--- src/rtl/riscv_pkg.sv ---
// Shared RISC-V decode constants: major opcodes, canonical NOP and the
// decode-entry buffer state encoding ({skid_v, main_v}).
package riscv_pkg;

  localparam logic [6:0] OP     = 7'b0110011;
  localparam logic [6:0] OP_IMM = 7'b0010011;
  localparam logic [6:0] LOAD   = 7'b0000011;
  localparam logic [6:0] STORE  = 7'b0100011;
  localparam logic [6:0] BRANCH = 7'b1100011;
  localparam logic [6:0] JALR   = 7'b1100111;
  localparam logic [6:0] LUI    = 7'b0110111;
  localparam logic [6:0] AUIPC  = 7'b0010111;
  localparam logic [6:0] JAL    = 7'b1101111;

  localparam logic [31:0] NOP = 32'h0000_0013;

  // Bit 1 is skid_v, bit 0 is main_v; 2'b10 can never occur.
  typedef enum logic [1:0] {
    EMPTY = 2'b00,
    ONE   = 2'b01,
    TWO   = 2'b11
  } id_state_t;

endpackage

--- src/rtl/riscv_rs_use_dec.sv ---
// Decodes which source-register fields an opcode actually reads, so that
// hazard detection ignores immediate bits that happen to alias rs1/rs2.
module riscv_rs_use_dec
  import riscv_pkg::*;
(
  input  logic [6:0] opcode,
  output logic       use_rs1,
  output logic       use_rs2
);

  always_comb begin
    use_rs1 = 1'b0;
    use_rs2 = 1'b0;
    case (opcode)
      OP, STORE, BRANCH: begin
        use_rs1 = 1'b1;
        use_rs2 = 1'b1;
      end
      OP_IMM, LOAD, JALR: use_rs1 = 1'b1;
      default: ;
    endcase
  end

endmodule

--- src/rtl/riscv_id_ctrl.sv ---
// Decode-stage entry controller: two-entry skid buffer between fetch and
// decode, load-use stall generation, flush handling and a stall counter.
module riscv_id_ctrl
  import riscv_pkg::*;
#(
  parameter int IBUS_DATA_WIDTH = 32,
  parameter int PC_WIDTH        = 64,
  parameter int CNT_WIDTH       = 32
) (
  input  logic                       clk,
  input  logic                       rst,
  input  logic                       if_valid,
  output logic                       if_ready,
  input  logic [IBUS_DATA_WIDTH-1:0] if_instr,
  input  logic [PC_WIDTH-1:0]        if_pc,
  input  logic                       flush,
  input  logic                       ex_is_load,
  input  logic [4:0]                 ex_rd,
  output logic                       id_valid,
  input  logic                       id_ready,
  output logic [IBUS_DATA_WIDTH-1:0] id_instr,
  output logic [PC_WIDTH-1:0]        id_pc,
  output logic [CNT_WIDTH-1:0]       stall_cnt
);

  id_state_t state_q, state_d;

  logic                       main_v, skid_v;
  logic [IBUS_DATA_WIDTH-1:0] main_instr, skid_instr;
  logic [PC_WIDTH-1:0]        main_pc, skid_pc;
  logic                       load_main_in, load_main_skid, load_skid;
  logic                       accept_in, fire_out;
  logic                       use_rs1, use_rs2, haz;
  logic [4:0]                 rs1, rs2;
  logic [CNT_WIDTH-1:0]       cnt_q;

  assign main_v = state_q[0];
  assign skid_v = state_q[1];

  // Ready depends only on registered state, breaking any id_ready -> if_ready path.
  assign if_ready  = ~skid_v;
  assign accept_in = if_valid & if_ready;
  assign fire_out  = id_valid & id_ready;

  assign rs1 = main_instr[19:15];
  assign rs2 = main_instr[24:20];

  riscv_rs_use_dec u_rs_use_dec (
    .opcode  (main_instr[6:0]),
    .use_rs1 (use_rs1),
    .use_rs2 (use_rs2)
  );

  assign haz = main_v & ex_is_load & (ex_rd != 5'd0) &
               ((use_rs1 & (rs1 == ex_rd)) | (use_rs2 & (rs2 == ex_rd)));

  assign id_valid  = main_v & ~haz;
  assign id_instr  = main_instr;
  assign id_pc     = main_pc;
  assign stall_cnt = cnt_q;

  always_ff @(posedge clk) begin
    if (rst) state_q <= EMPTY;
    else     state_q <= state_d;
  end

  always_comb begin
    state_d        = state_q;
    load_main_in   = 1'b0;
    load_main_skid = 1'b0;
    load_skid      = 1'b0;
    if (flush) begin
      state_d = EMPTY;
    end else begin
      case (state_q)
        EMPTY: begin
          if (accept_in) begin
            load_main_in = 1'b1;
            state_d      = ONE;
          end
        end
        ONE: begin
          if (fire_out && accept_in) begin
            load_main_in = 1'b1;
          end else if (fire_out) begin
            state_d = EMPTY;
          end else if (accept_in) begin
            load_skid = 1'b1;
            state_d   = TWO;
          end
        end
        TWO: begin
          if (fire_out) begin
            load_main_skid = 1'b1;
            state_d        = ONE;
          end
        end
        default: state_d = EMPTY;
      endcase
    end
  end

  // Main slot keeps its last contents while empty so id_instr stays stable.
  always_ff @(posedge clk) begin
    if (rst) begin
      main_instr <= IBUS_DATA_WIDTH'(NOP);
      main_pc    <= '0;
    end else if (load_main_in) begin
      main_instr <= if_instr;
      main_pc    <= if_pc;
    end else if (load_main_skid) begin
      main_instr <= skid_instr;
      main_pc    <= skid_pc;
    end
  end

  always_ff @(posedge clk) begin
    if (load_skid) begin
      skid_instr <= if_instr;
      skid_pc    <= if_pc;
    end
  end

  always_ff @(posedge clk) begin
    if (rst) begin
      cnt_q <= '0;
    end else if (haz && !flush && (cnt_q != '1)) begin
      cnt_q <= cnt_q + CNT_WIDTH'(1);
    end
  end

endmodule

--- config.mk ---
export PLATFORM = ihp-sg13g2
export DESIGN_NAME = riscv_id_ctrl
export DESIGN_NICKNAME = d
export VERILOG_FILES = /design/src/rtl/riscv_pkg.sv /design/src/rtl/riscv_rs_use_dec.sv /design/src/rtl/riscv_id_ctrl.sv
export SDC_FILE = /design/constraint.sdc
export NUM_CORES = 1
export LEC_CHECK = 0
export BUFFER_PORTS_ARGS = -buffer_cell sg13g2_buf_2
export CAP_MARGIN = 20
export CELL_PAD_IN_SITES_DETAIL_PLACEMENT = 1
export CELL_PAD_IN_SITES_GLOBAL_PLACEMENT = 2
export CORE_MARGIN = 20
export CORE_UTILIZATION = 37
export DETAILED_ROUTE_END_ITERATION = 10
export GPL_TIMING_DRIVEN = 0
export PLACE_DENSITY_LB_ADDON = 0.05
export REMOVE_ABC_BUFFERS = 1
export SLEW_MARGIN = 5
export SYNTH_ARGS = -nofsm -noshare
export SYNTH_HDL_FRONTEND = slang
export SYNTH_HIERARCHICAL = 1
export SYNTH_SLANG_ARGS = --single-unit
--- constraint.sdc ---
create_clock -name clk -period 2.1 [get_ports clk]
set_input_delay 0.525 -clock clk [delete_from_list [all_inputs] [get_ports clk]]
set_output_delay 0.525 -clock clk [all_outputs]
set_load 0.01 [all_outputs]
Word-level counts from Yosys, hierarchy flattened
Cells that the tools add are included.

cells by class
  $add $sub $neg = 1
  equal/unequal tests = 15
  bitwise logic cells = 11
  reductions and logical operators = 11
  muxes and demuxes = 23

operators by type and width
  cell                     number
  $mux W64                 2
  $mux W32                 2
  $add A32 B1 Y32 const B  1
  $ne A32 B32 Y1 const B   1
  $eq A7 B6 Y1 const B     2
  $eq A7 B7 Y1 const B     2
  $mux W1                  12
  $eq A5 B5 Y1             2
  $mux W2                  5
  $and A1 B1 Y1            8
  $eq A7 B2 Y1 const B     1
  $eq A7 B5 Y1 const B     1
  $ne A2 B2 Y1 const B     3
  $pmux W2 S3              1
  $reduce_or A6 Y1         1
  $reduce_bool A5 Y1       1
  $reduce_and A4 Y1        1
  $logic_and A1 B1 Y1      3
  $ne A3 B3 Y1 const B     1
  $reduce_or A3 Y1         1
  $eq A2 B1 Y1 const B     1
  $eq A2 B2 Y1 const B     1
  $logic_not A2 Y1         1
  $not A1 Y1               2
  5 further kinds          5

word-level totals
  output and inout bits = 130
  bits of input ports = 107
  word-level logic and storage cells = 67
  flip-flop bits (word level) = 226

Depth between registers and ports, before layout
Gate-level depths: netlist of run 1.

  depth after elaboration = 14
  mapped depth = 12
  depth with buffers taken out = 7

Cells and area by module
Netlist of run 1, hierarchy kept.

modules (own cells, without submodules)
  module            area each (µm²)  times used  cells an instance
  riscv_id_ctrl     20878.3          1           1192
  riscv_rs_use_dec  79.8             1           7

Worst setup path after synthesis of run 1
Ideal clock, no wire load.

  kind = input port to flip-flop
  start = input port ex_rd[4]
  end = register skid_instr[0]
  path buffers = 5
  stages = 11
  data required time = 1.982 ns
  slack = 0.359 ns
  arrival time = 1.623 ns
  path through = xor2_1 nor4_1 a22oi_1 buf_4 o21ai_1 buf_2 nand3_1 buf_4 buf_8 buf_16 mux2_1

between the ends
  word-level cells in the longest chain between the ends = 11
  elaborated cells on any way between the ends = 16
  classes of those cells = 2 x eq/ne; 4 x mux; 8 x bitwise; 2 x reduce/logical

ends and longest elaborated chain
  item                                            line                                      RTL
  start, declared                                 riscv_id_ctrl.sv:18                       input logic [4:0] ex_rd,
  $eq A5 B5 Y1                                    riscv_id_ctrl.sv:55                       ((use_rs1 & (rs1 == ex_rd)) | (use_rs2 & (rs2 == ex_rd)));
  $and A1 B1 Y1                                   riscv_id_ctrl.sv:55
  $or A1 B1 Y1                                    riscv_id_ctrl.sv:55
  $and A1 B1 Y1 *                                 riscv_id_ctrl.sv:54                       assign haz = main_v & ex_is_load & (ex_rd != 5'd0) &
  $not A1 Y1 *                                    riscv_id_ctrl.sv:57                       assign id_valid = main_v & ~haz;
  $and A1 B1 Y1 *                                 riscv_id_ctrl.sv:57
  $and A1 B1 Y1 *                                 riscv_id_ctrl.sv:43                       assign fire_out = id_valid & id_ready;
  $mux W1 or $logic_and A1 B1 Y1 (tied branches)  riscv_id_ctrl.sv:85, riscv_id_ctrl.sv:83
  $mux W1 *                                       riscv_id_ctrl.sv:83                       if (fire_out && accept_in) begin
  $mux W1 *                                       riscv_id_ctrl.sv:75                       case (state_q)
  $mux W1 *                                       riscv_id_ctrl.sv:72                       if (flush) begin
  end signal, assigned                            riscv_id_ctrl.sv:119                      skid_instr <= if_instr;
  end, declared                                   riscv_id_ctrl.sv:29                       logic [IBUS_DATA_WIDTH-1:0] main_instr, skid_instr;

Every way passes the cells marked *; elsewhere a longest branch is shown, timed or not.
A chain may end at the register's enable or synchronous reset.

Final worst setup path of run 1
  start = register main_instr[3] (netlist: id_instr[3])
  end = register skid_instr[3]

between the ends
  word-level cells in the longest chain between the ends = 13
  elaborated cells on any way between the ends = 22
  classes of those cells = 6 x eq/ne; 6 x mux; 7 x bitwise; 3 x reduce/logical

ends and longest elaborated chain
  item                                            line                                      RTL
  start, declared                                 riscv_id_ctrl.sv:29
  start signal, assigned                          riscv_id_ctrl.sv:106                      main_instr <= IBUS_DATA_WIDTH'(NOP);
  start signal, assigned                          riscv_id_ctrl.sv:109                      main_instr <= if_instr;
  start signal, assigned                          riscv_id_ctrl.sv:112                      main_instr <= skid_instr;
  $eq A7 B6 Y1 or $eq A7 B7 Y1 (tied branches)    riscv_rs_use_dec.sv:14                    case (opcode)
  $reduce_or A3 Y1 *                              riscv_rs_use_dec.sv:14
  $mux W1 *                                       riscv_rs_use_dec.sv:14
  net use_rs2                                     riscv_id_ctrl.sv:33                       logic use_rs1, use_rs2, haz;
  $and A1 B1 Y1 *                                 riscv_id_ctrl.sv:55
  $or A1 B1 Y1 *                                  riscv_id_ctrl.sv:55
  $and A1 B1 Y1 *                                 riscv_id_ctrl.sv:54
  $not A1 Y1 *                                    riscv_id_ctrl.sv:57
  $and A1 B1 Y1 *                                 riscv_id_ctrl.sv:57
  $and A1 B1 Y1 *                                 riscv_id_ctrl.sv:43
  $mux W1 or $logic_and A1 B1 Y1 (tied branches)  riscv_id_ctrl.sv:85, riscv_id_ctrl.sv:83
  $mux W1 *                                       riscv_id_ctrl.sv:83
  $mux W1 *                                       riscv_id_ctrl.sv:75
  $mux W1 *                                       riscv_id_ctrl.sv:72

The timed path passes the listed nets; every way through them passes the cells marked *.

==> impl_metrics.ini, run 1 <==
[finish]
layout-drive-gt1-share = 0.1942
design_area_um2 = 26950
nets = 1856
n_antenna_cell = 0
num-fill-cells = 3815
syn_to_final_growth_pct = 28.58

[grt]
grt_pass1_vias = 10240
grt_first_pass_wirelength_um = 77390
antenna_found_initial = 0
gr-usage-all-layers = 0.08803
grt_max_degree = 9
overflow = 0

[timing]
worst_pin_slew_ns = 0.3886
setup_slack_ns = 0.1221
fin_skew_ns = 0.005672
period_share = 0.9418
fin_crit_ns = 1.978
rsz0062_at_grt = no
hold_violations = 0
slew_violations = 0
fmax_mhz = 505.6
maxSlewHeadroom = 0.8450
setup_viol = 0
drv_fanout = 0

[clock_network]
cts_sinks = 226
root_buffer = buf_8
cts.clk_slew.worst_paths_ns = 0.03
cts_tree = done
h-tree-depth = 3
clk_latency_ns = 0.29
numCtsBuffers = 38
clk_path_buf_depth = 3

[power_and_ir_drop]
intPower_mw = 9.514
powerDensity_nw_per_um2 = 426.1
ir_worst_vdd_mv = 7.631
p_sw_mw = 1.967
p_leak_nw = 1795
swShare = 0.1713
p_comb_frac = 0.077
seq_power_share = 0.578
clock_power_share = 0.345

[worst_setup_path]
max_stage_delay_ns = 0.18
start_kind = flip-flop
crit_family = buffers and inverters
crit_slowest_cell = dfrbpq_2
required_ns = 2.27
cp-end-kind = flip-flop
cp.buffers_inverters = 8
cp_cell_sequence = nand3b_1 > nor4_2 > and2_1 > a22oi_1 > buf_2 > buf_8 > o21ai_1 > buf_4 > buf_16 > nand3_1 > buf_2 > buf_4 > buf_16 > buf_8 > mux2_1
cp.arrival_ns = 2.15
crit_fanout = 8
worst-setup-path-type = flip-flop to flip-flop

[floorplan]
fp.dieW_um = 278
start_util = 0.3764
die_h_um = 278
std_cell_rows = 62
fp.coreArea_um2 = 55680
die-area_um2 = 77280
tapcell.inserted = 0
ios = 237

[placement]
place_area_um2 = 24740
place.gp.congestion = 0.5245
pre_cts_ws_ns = -1.258
hpwl_um = 40590
numPortBuffers = 236

[detailed_routing]
post-route-drc-count = 0
drt.antenna.violating_nets = 0
metal3_length_um = 23510
routed_wl_um = 52230
drt_iter0_drc = 303
vias = 9408
wl_per_cell_um = 29.83
wirelength_metal2_um = 27940
viasPerCell = 5.373
dr.pass1.iters = 4
route.metal4.wl_um = 771

[yosys]
synth.distinct_cells = 33
syn_area_um2 = 20960
seq_area_frac_synth = 0.5283
syn_avg_cell_area_um2 = 17.48
ys.warnings.count = 4
ys_ff_latch = 226
syn-instance-count = 1199

[status]
status = finished clean

[flow_run]
cap_viol_max_count = 0

[min_path]
hold_class = flip-flop to flip-flop
through the flow:
stage | power, mW | std cells | utilization | setup TNS (ns) | hold WS (ns)
6_report | 11.48 | 1751 | 0.4839 | 0 | 0.2941
5_1_grt | 11.85 | 1751 | 0.4839 | 0 | 0.3111
4_1_cts | 11.54 | 1749 | 0.4787 | 0 | 0.2979
3_5_place_dp | 7.549 | 1701 | 0.4442 | -154.11 | 0.2903
3_3_place_gp | 7.529 | 1566 | 0.4267 | -1716.01 | 0.2848
2_1_floorplan | 7.156 | 1330 | - | -745.27 | 0.2761
placed cells by master (no fill, tap or decap), types with 3 or more instances in the layout:
| cell type | instances |
|---|---|
| nand2_1 | 13 |
| nand4_1 | 7 |
| nor4_1 | 109 |
| a221oi_1 | 3 |
| and2_1 | 100 |
| o21ai_1 | 15 |
| dfrbpq_1 | 224 |
| nand2b_1 | 6 |
| xnor2_1 | 14 |
| and4_1 | 7 |
| mux2_1 | 102 |
| a21oi_1 | 114 |
| buf_16 | 38 |
| nor3_1 | 10 |
| buf_4 | 12 |
| nand3b_1 | 6 |
| buf_8 | 15 |
| buf_1 | 88 |
| nor2b_1 | 6 |
| or3_1 | 101 |
| tiehi | 226 |
| xor2_1 | 8 |
| nor2_1 | 28 |
| buf_2 | 268 |
| nand3_1 | 13 |
| inv_1 | 203 |
cells by family (layout without fill, tap and decap cells):
group,after synthesis,in the layout,share of synthesized area
AO/OA/AOI/OAI,135,135,0.05965
XOR/XNOR,22,22,0.01524
AND/OR/NAND/NOR,416,416,0.2090
buffers and inverters,297,624,0.09921
other,1,226,0.0003463
flip-flops,226,226,0.5283
multiplexers,102,102,0.08830
path summary, 6_finish.rpt:
check	cells past startpoint	from	slack, ns	to
setup reg to reg	15	id_instr[3]	0.12	skid_instr[3]
setup / recovery	15	id_instr[3]	0.12	skid_instr[3]
hold / removal	2	skid_instr[4]	0.29	id_instr[4]
hold reg to reg	2	skid_instr[4]	0.29	id_instr[4]
synthesized netlist by cell type:
cell	number	area share
a21o_1	2	0.0012
a21oi_1	114	0.049
a221oi_1	3	0.0021
a22oi_1	1	0.00052
and2_1	100	0.043
and3_1	2	0.0012
and4_1	7	0.0048
buf_1	56	0.019
buf_16	4	0.0087
buf_2	23	0.010
buf_4	9	0.0062
buf_8	2	0.0023
dfrbpq_1	226	0.53
inv_1	203	0.053
mux2_1	102	0.088
nand2_1	14	0.0048
nand2b_1	6	0.0026
nand3_1	13	0.0056
nand3b_1	6	0.0036
nand4_1	7	0.0036
nor2_1	28	0.0097
nor2b_1	6	0.0026
nor3_1	10	0.0043
nor3_2	1	0.00078
nor4_1	109	0.057
nor4_2	2	0.0021
o21ai_1	15	0.0065
or2_1	3	0.0013
or3_1	101	0.061
or4_1	1	0.00069
tiehi	1	0.00035
xnor2_1	14	0.0097
xor2_1	8	0.0055
per-layer routing:
layer   track usage  share of wire  up-vias
Metal3       0.1412           0.45       86
Metal1            -              -     5074
Metal4     0.001341          0.015        0
Metal2       0.2176           0.54     4248
Metal5            0              0        -
sequential cells by signal, indices dropped and copies added, names as in the netlist:
name        count
skid_instr     32
id_instr       32
stall_cnt      32
state_q         2
skid_pc        64
id_pc          64
area by class of cell:
cell class,count,area (um2),area share
repair buffers,379,3612,0.1341
flip-flops and latches,226,11080,0.4110
tie cells,226,1640,0.06087
inverters,203,1105,0.04100
multi-input cells,675,7806,0.2897
clock buffers,42,1709,0.06343
worst reg2reg max path: cells and delay by family, from the launching register on:
family                 cells  stage delay, ns
buffers and inverters      8            0.81
and+or+nand+nor            4            0.55
DFF                        1            0.18
AOI/OAI and AO/OA          2            0.17
muxes                      1            0.14
timing repair:
item,CTS,global route
endpoints found under the setup margin,193,174
endpoints found under the hold margin,0,0
setup buffers,8,3
gates resized for setup,50,46
pin swaps,3,4
hold buffers,0,0
power by group through the flow:
| stage | Combinational [mW] | Clock [mW] | Sequential [mW] |
|---|---|---|---|
| floorplan | 0.505 | 0 | 6.65 |
| global placement | 0.862 | 0 | 6.67 |
| detailed placement | 0.867 | 0 | 6.68 |
| CTS | 0.885 | 4.02 | 6.64 |
| global route | 0.995 | 4.18 | 6.67 |
| finish | 0.887 | 3.96 | 6.63 |
(Power assumes the default switching activity.)
==> inputs of run 2 (changes only) <==
ABC_AREA = 1   (was default)
CTS_BUF_LIST = sg13g2_buf_16   (was default)
==> run 2 against run 1 <==
Clock-buffer cell count did not move; die area is 11% lower; synthesized area is 13% lower; total power up 2.7%; critical path type is now primary input to flip-flop; highest routed layer unchanged.
==> impl_metrics.ini, run 2 <==
[status]
status = finished clean

[timing]
fin_worst_hold_slack_ns = 0.2946
fin_crit_ns = 2.063
slew_violations = 0
worst_pin_slew_ns = 0.2683
period_share = 0.9823
drv_fanout = 0
fin_skew_ns = 0.004832
maxSlewHeadroom = 0.8930
fmax_mhz = 484.8
hold_violations = 0
rsz0062_at_grt = yes
setup_viol = 0

[floorplan]
fp.coreArea_um2 = 47680
start_util = 0.3811
tapcell.inserted = 0
fp.dieW_um = 261.6
die_h_um = 261.6
die-area_um2 = 68430
std_cell_rows = 57
ios = 237

[yosys]
yosysMostFrequentCell = dfrbpq_1
synth.distinct_cells = 32
syn_area_um2 = 18170
ys_ff_latch = 226
syn_avg_cell_area_um2 = 19.33
ys.warnings.count = 4
syn-instance-count = 940
synthTopCellsByCount = 226 x dfrbpq_1, 143 x nand2_1, 120 x a21oi_1, 98 x a22oi_1, 93 x mux2_1
yosysTopAreaCell = dfrbpq_1
yosys-top-cells-area = dfrbpq_1 61%, mux2_1 9.3%, a21oi_1 6.0%, a22oi_1 5.9%, nand2_1 5.7%
synthFlopType = dfrbpq_1
seq_area_frac_synth = 0.6095
yosysTopAreaCellShare = 0.6095

[clock_network]
cts_tree = done
clk_path_buf_depth = 3
cts.clk_slew.worst_paths_ns = 0.02
cts_sinks = 226
root_buffer = buf_16
h-tree-depth = 3
cts_hold_buf = 0
numCtsBuffers = 38
clk_latency_ns = 0.25

[finish]
n_antenna_cell = 0
final_cell_mix = 255 x buf_2, 226 x tiehi, 214 x dfrbpq_1, 98 x a22oi_1, 96 x nand2_1
final_common_cell = buf_2
layout-drive-gt1-share = 0.3216
nets = 1607
syn_to_final_growth_pct = 40.85
num-fill-cells = 3052

[worst_setup_path]
crit_fanout = 8
cp-end-kind = flip-flop
regToRegStartpoint = id_instr[2]
start_kind = primary input
rr_worst_depth = 22
required_ns = 2.22
worst-setup-path-type = primary input to flip-flop
rrSetupSlack_ns = 0.04
cp.arrival_ns = 2.19
timing.rr.end = id_pc[3]

[placement]
numPortBuffers = 236
place.gp.congestion = 0.5444
hpwl_um = 35170

[grt]
gr-usage-all-layers = 0.08643
grt_pass1_vias = 8991
grt_first_pass_wirelength_um = 67380
antenna_found_initial = 0
grt_max_degree = 9
overflow = 0

[flow_run]
cap_viol_max_count = 0

[detailed_routing]
vias = 8073
drt_iter0_drc = 304
post-route-drc-count = 0
dr.pass1.iters = 4
drt.antenna.violating_nets = 0
wl_per_cell_um = 30.70
routed_wl_um = 46120
viasPerCell = 5.375

[power_and_ir_drop]
ir_worst_vdd_mv = 6.034
p_leak_nw = 1436
total_power_mw = 11.79
powerDensity_nw_per_um2 = 460.7

[min_path]
whs_endpoint = skid_instr[0]
hold_class = flip-flop to flip-flop
whs_path_depth = 2
hp-start = skid_instr[0]
==> run 2: cell count changes in the layout (fill, tap and decap cells not counted), moves of 57 or more <==
cell	delta
a22oi_1	+97
and2_1	-97
inv_1	-155
nand2_1	+83
nand2_2	+57
nor4_1	-108
or3_1	-101
==> run 2: how the worst max path moves through the flow <==
stage | start | to | slack [ns] | cells after the start
finish | ex_rd[1] | id_pc[3] | 0.04 | 19
global route | id_instr[2] | id_pc[21] | -0.12 | 22
detailed placement | ex_rd[1] | id_instr[6] | -1.28 | 20
CTS | id_instr[2] | id_instr[6] | -0.006 | 23
floorplan | ex_rd[1] | id_instr[0] | -4.35 | 13
global placement | ex_rd[1] | id_instr[4] | -11.53 | 14
==> run 2: worst max-delay path, stage by stage <==
cell and delay [ns]:
buf_2 0.07, inv_1 0.08, nor2_1 0.06, nor4_2 0.15, nand4_1 0.11, nand2_1 0.07
nand3_1 0.12, buf_1 0.11, a21oi_2 0.10, nor2b_2 0.09, buf_8 0.10, buf_16 0.07
nor2_2 0.08, buf_8 0.10, buf_16 0.08, buf_16 0.08, buf_16 0.07, nand2_2 0.05
a21oi_2 0.08
==> run 2: area by class of cell <==
class                           instances  area (um2)  share of cell area
Timing Repair Buffer                  358        3925              0.1534
Sequential cell                       226       11090              0.4335
Clock buffer                           42        1905             0.07445
Multi-Input combinational cell        594        6684              0.2612
Tie cell                              226        1640             0.06410
Inverter                               56       341.1             0.01333
==> run 2: metrics by stage <==
| step | setup slack (ns) | cells | utilization | TNS (ns) | area [um2] |
|---|---|---|---|---|---|
| finish | 0.03710 | 1502 | 0.5367 | 0 | 25590 |
| global route | -0.1203 | 1502 | 0.5367 | -5.793 | 25590 |
| CTS | -0.005957 | 1493 | 0.5186 | -0.005957 | 24720 |
| detailed placement | -1.284 | 1430 | 0.4639 | -130.73 | 22120 |
| global placement | -11.53 | 1338 | 0.4499 | -1415.31 | 21450 |
| floorplan | -4.350 | 1102 | - | -557.07 | 19310 |
==> run 2: power breakdown <==
part           total [mW]  switching, mW  internal, mW
combinational       0.800          0.358         0.442
sequential           6.69          0.180          6.51
clock                4.30           1.39          2.91
==> run 2: timing repair <==
item,in CTS,in global routing
pin swaps,14,39
setup endpoints to repair,160,189
resized for setup,104,146
setup buffers,21,16
==> run 2: logic make-up after synthesis <==
group | synth area share
flip-flops | 0.6095
other | 0.0003996
multiplexers | 0.09290
buffers and inverters | 0.04485
AO/OA/AOI/OAI | 0.1271
XOR/XNOR | 0.007192
AND/OR/NAND/NOR | 0.1181
==> run 2: per-layer routing <==
| metal | wire length, um | global-route usage | part of all wire |
|---|---|---|---|
| Metal5 | 0 | 0 | 0 |
| Metal3 | 20990 | 0.1445 | 0.46 |
| Metal4 | 405 | 0.0006933 | 0.0088 |
| Metal2 | 24730 | 0.2069 | 0.54 |
==> inputs of run 3 (changes only) <==
RECOVER_POWER = 25   (was default)
==> run 3 against run 2 <==
Cell count did not move; hold slack lost 0.0013 ns; clock power about the same; wire length barely moved; clock skew is 0.00058 ns higher; flip-flop and latch count unchanged; non-clock buffer count did not move; critical path type is now flip-flop to flip-flop; critical endpoint unchanged.
==> impl_metrics.ini, run 3 (synthesis results as in run 2) <==
[status]
status = finished clean

[timing]
fin_crit_ns = 2.065
setup_viol = 0
maxSlewHeadroom = 0.8924
worst_pin_slew_ns = 0.2697
fin_skew_ns = 0.005411
setup_slack_ns = 0.03533
slew_violations = 0
drv_fanout = 0
period_share = 0.9832
rsz0062_at_grt = yes
fmax_mhz = 484.3
hold_violations = 0

[detailed_routing]
drt.antenna.violating_nets = 0
wl_per_cell_um = 30.68
drt_iter0_drc = 317
post-route-drc-count = 0
viasPerCell = 5.395
routed_wl_um = 46080
dr.pass1.iters = 4
vias = 8103

[worst_setup_path]
max_stage_delay_ns = 0.22
rrSetupSlack_ns = 0.04
cp-end-kind = flip-flop
worst-setup-path-type = flip-flop to flip-flop
crit_family = simple AND/OR/NAND/NOR gates
start_kind = flip-flop
cp.arrival_ns = 2.19
crit_slowest_cell = dfrbpq_2
required_ns = 2.22
crit_fanout = 8
cp_cell_sequence = inv_4 > nand2_2 > nor2_2 > nand2_2 > nand2_1 > inv_1 > a221oi_1 > nand4_1 > nand2_1 > nand3_1 > buf_1 > a21oi_2 > nor2b_2 > buf_8 > buf_16 > nor2_2 > buf_8 > buf_16 > buf_16 > buf_16 > nand2_2 > a21oi_2
cp.buffers_inverters = 9
cp_common_cell = buf_16

[placement]
numPortBuffers = 236
pre_cts_ws_ns = -1.284
hpwl_um = 35170
place_area_um2 = 22120
place_inst = 1430
place.gp.congestion = 0.5444

[grt]
gr-usage-all-layers = 0.08643
overflow = 0
antenna_found_initial = 0
grt_max_degree = 9
grt_pass1_vias = 8991
grt_first_pass_wirelength_um = 67380

[min_path]
hold_class = flip-flop to flip-flop

[clock_network]
cts_sinks = 226
cts.clk_slew.worst_paths_ns = 0.02
h-tree-depth = 3
clk_path_buf_depth = 3
root_buffer = buf_16
cts_hold_buf = 0
clk_latency_ns = 0.26
numCtsBuffers = 38
cts_tree = done

[floorplan]
fp.dieW_um = 261.6
start_util = 0.3811
die-area_um2 = 68430
tapcell.inserted = 0
std_cell_rows = 57
ios = 237
fp.coreArea_um2 = 47680
die_h_um = 261.6

[power_and_ir_drop]
total_power_mw = 11.78
p_sw_mw = 1.927
p_comb_frac = 0.067
seq_power_share = 0.568
clock_power_share = 0.365
intPower_mw = 9.852
powerDensity_nw_per_um2 = 462.6
p_leak_nw = 1438
ir_worst_vdd_mv = 6.018
swShare = 0.1636

[finish]
nets = 1607
final_common_cell = tiehi
final_cell_mix = 226 x tiehi, 214 x dfrbpq_1, 189 x buf_2, 119 x buf_1, 98 x a22oi_1
n_antenna_cell = 0
syn_to_final_growth_pct = 40.19
design_area_um2 = 25470
layout-drive-gt1-share = 0.2776
final_cells = 1502
num-fill-cells = 3071

[flow_run]
cap_viol_max_count = 0
## run 3: worst reg2reg max path: stages, from the launching register on
cell,delay [ns]
dfrbpq_2,0.22
inv_4,0.03
nand2_2,0.05
nor2_2,0.07
nand2_2,0.06
nand2_1,0.04
inv_1,0.03
a221oi_1,0.10
nand4_1,0.14
nand2_1,0.07
nand3_1,0.12
buf_1,0.11
a21oi_2,0.10
nor2b_2,0.09
buf_8,0.10
buf_16,0.07
nor2_2,0.08
buf_8,0.10
buf_16,0.08
buf_16,0.08
buf_16,0.07
nand2_2,0.05
a21oi_2,0.08
## run 3: metal layers
layer	vias up	GRT usage	routed length, um
Metal5	-	0	0
Metal3	52	0.1445	21010
Metal4	0	0.0006933	328
Metal2	3681	0.2069	24740
Metal1	4370	-	-
## run 3: what timing repair did
item                                    4_1_cts  5_1_grt
endpoints found under the setup margin      160      189
pin swaps                                    14       39
resized for setup                           104      146
setup buffers                                21       16
## run 3: final timing paths
path                              startpoint      endpoint  depth (start not counted)
worst max-delay path             id_instr[2]      id_pc[3]                         22
worst min-delay path            id_instr[14]  id_instr[14]                          2
worst max register to register   id_instr[2]      id_pc[3]                         22
worst min register to register  id_instr[14]  id_instr[14]                          2
## run 3: power groups by stage
stage	clock network (mW)	logic, mW	registers (mW)
after floorplan	0	0.409	6.69
after global placement	0	0.702	6.71
after detailed placement	0	0.688	6.73
after CTS	4.35	0.741	6.69
after global routing	4.51	0.872	6.73
final	4.30	0.790	6.69
## run 3: cell type report
cell class / instances / area, um2 / share of cell area
tie: 226 / 1640 / 0.06440
timing repair buffer: 358 / 3805 / 0.1494
sequential: 226 / 11090 / 0.4356
clock buffer: 42 / 1905 / 0.07480
inverter: 56 / 341.1 / 0.01339
multi-input combinational: 594 / 6684 / 0.2624
## run 3: through the flow
stage                     setup TNS, ns    util  hold WS, ns
after floorplan                 -557.07       -       0.2679
after global placement         -1415.31  0.4499       0.2805
after detailed placement        -130.73  0.4639       0.2903
after CTS                     -0.005957  0.5186       0.2993
after global routing             -5.792  0.5342       0.3106
final                                 0  0.5342       0.2933
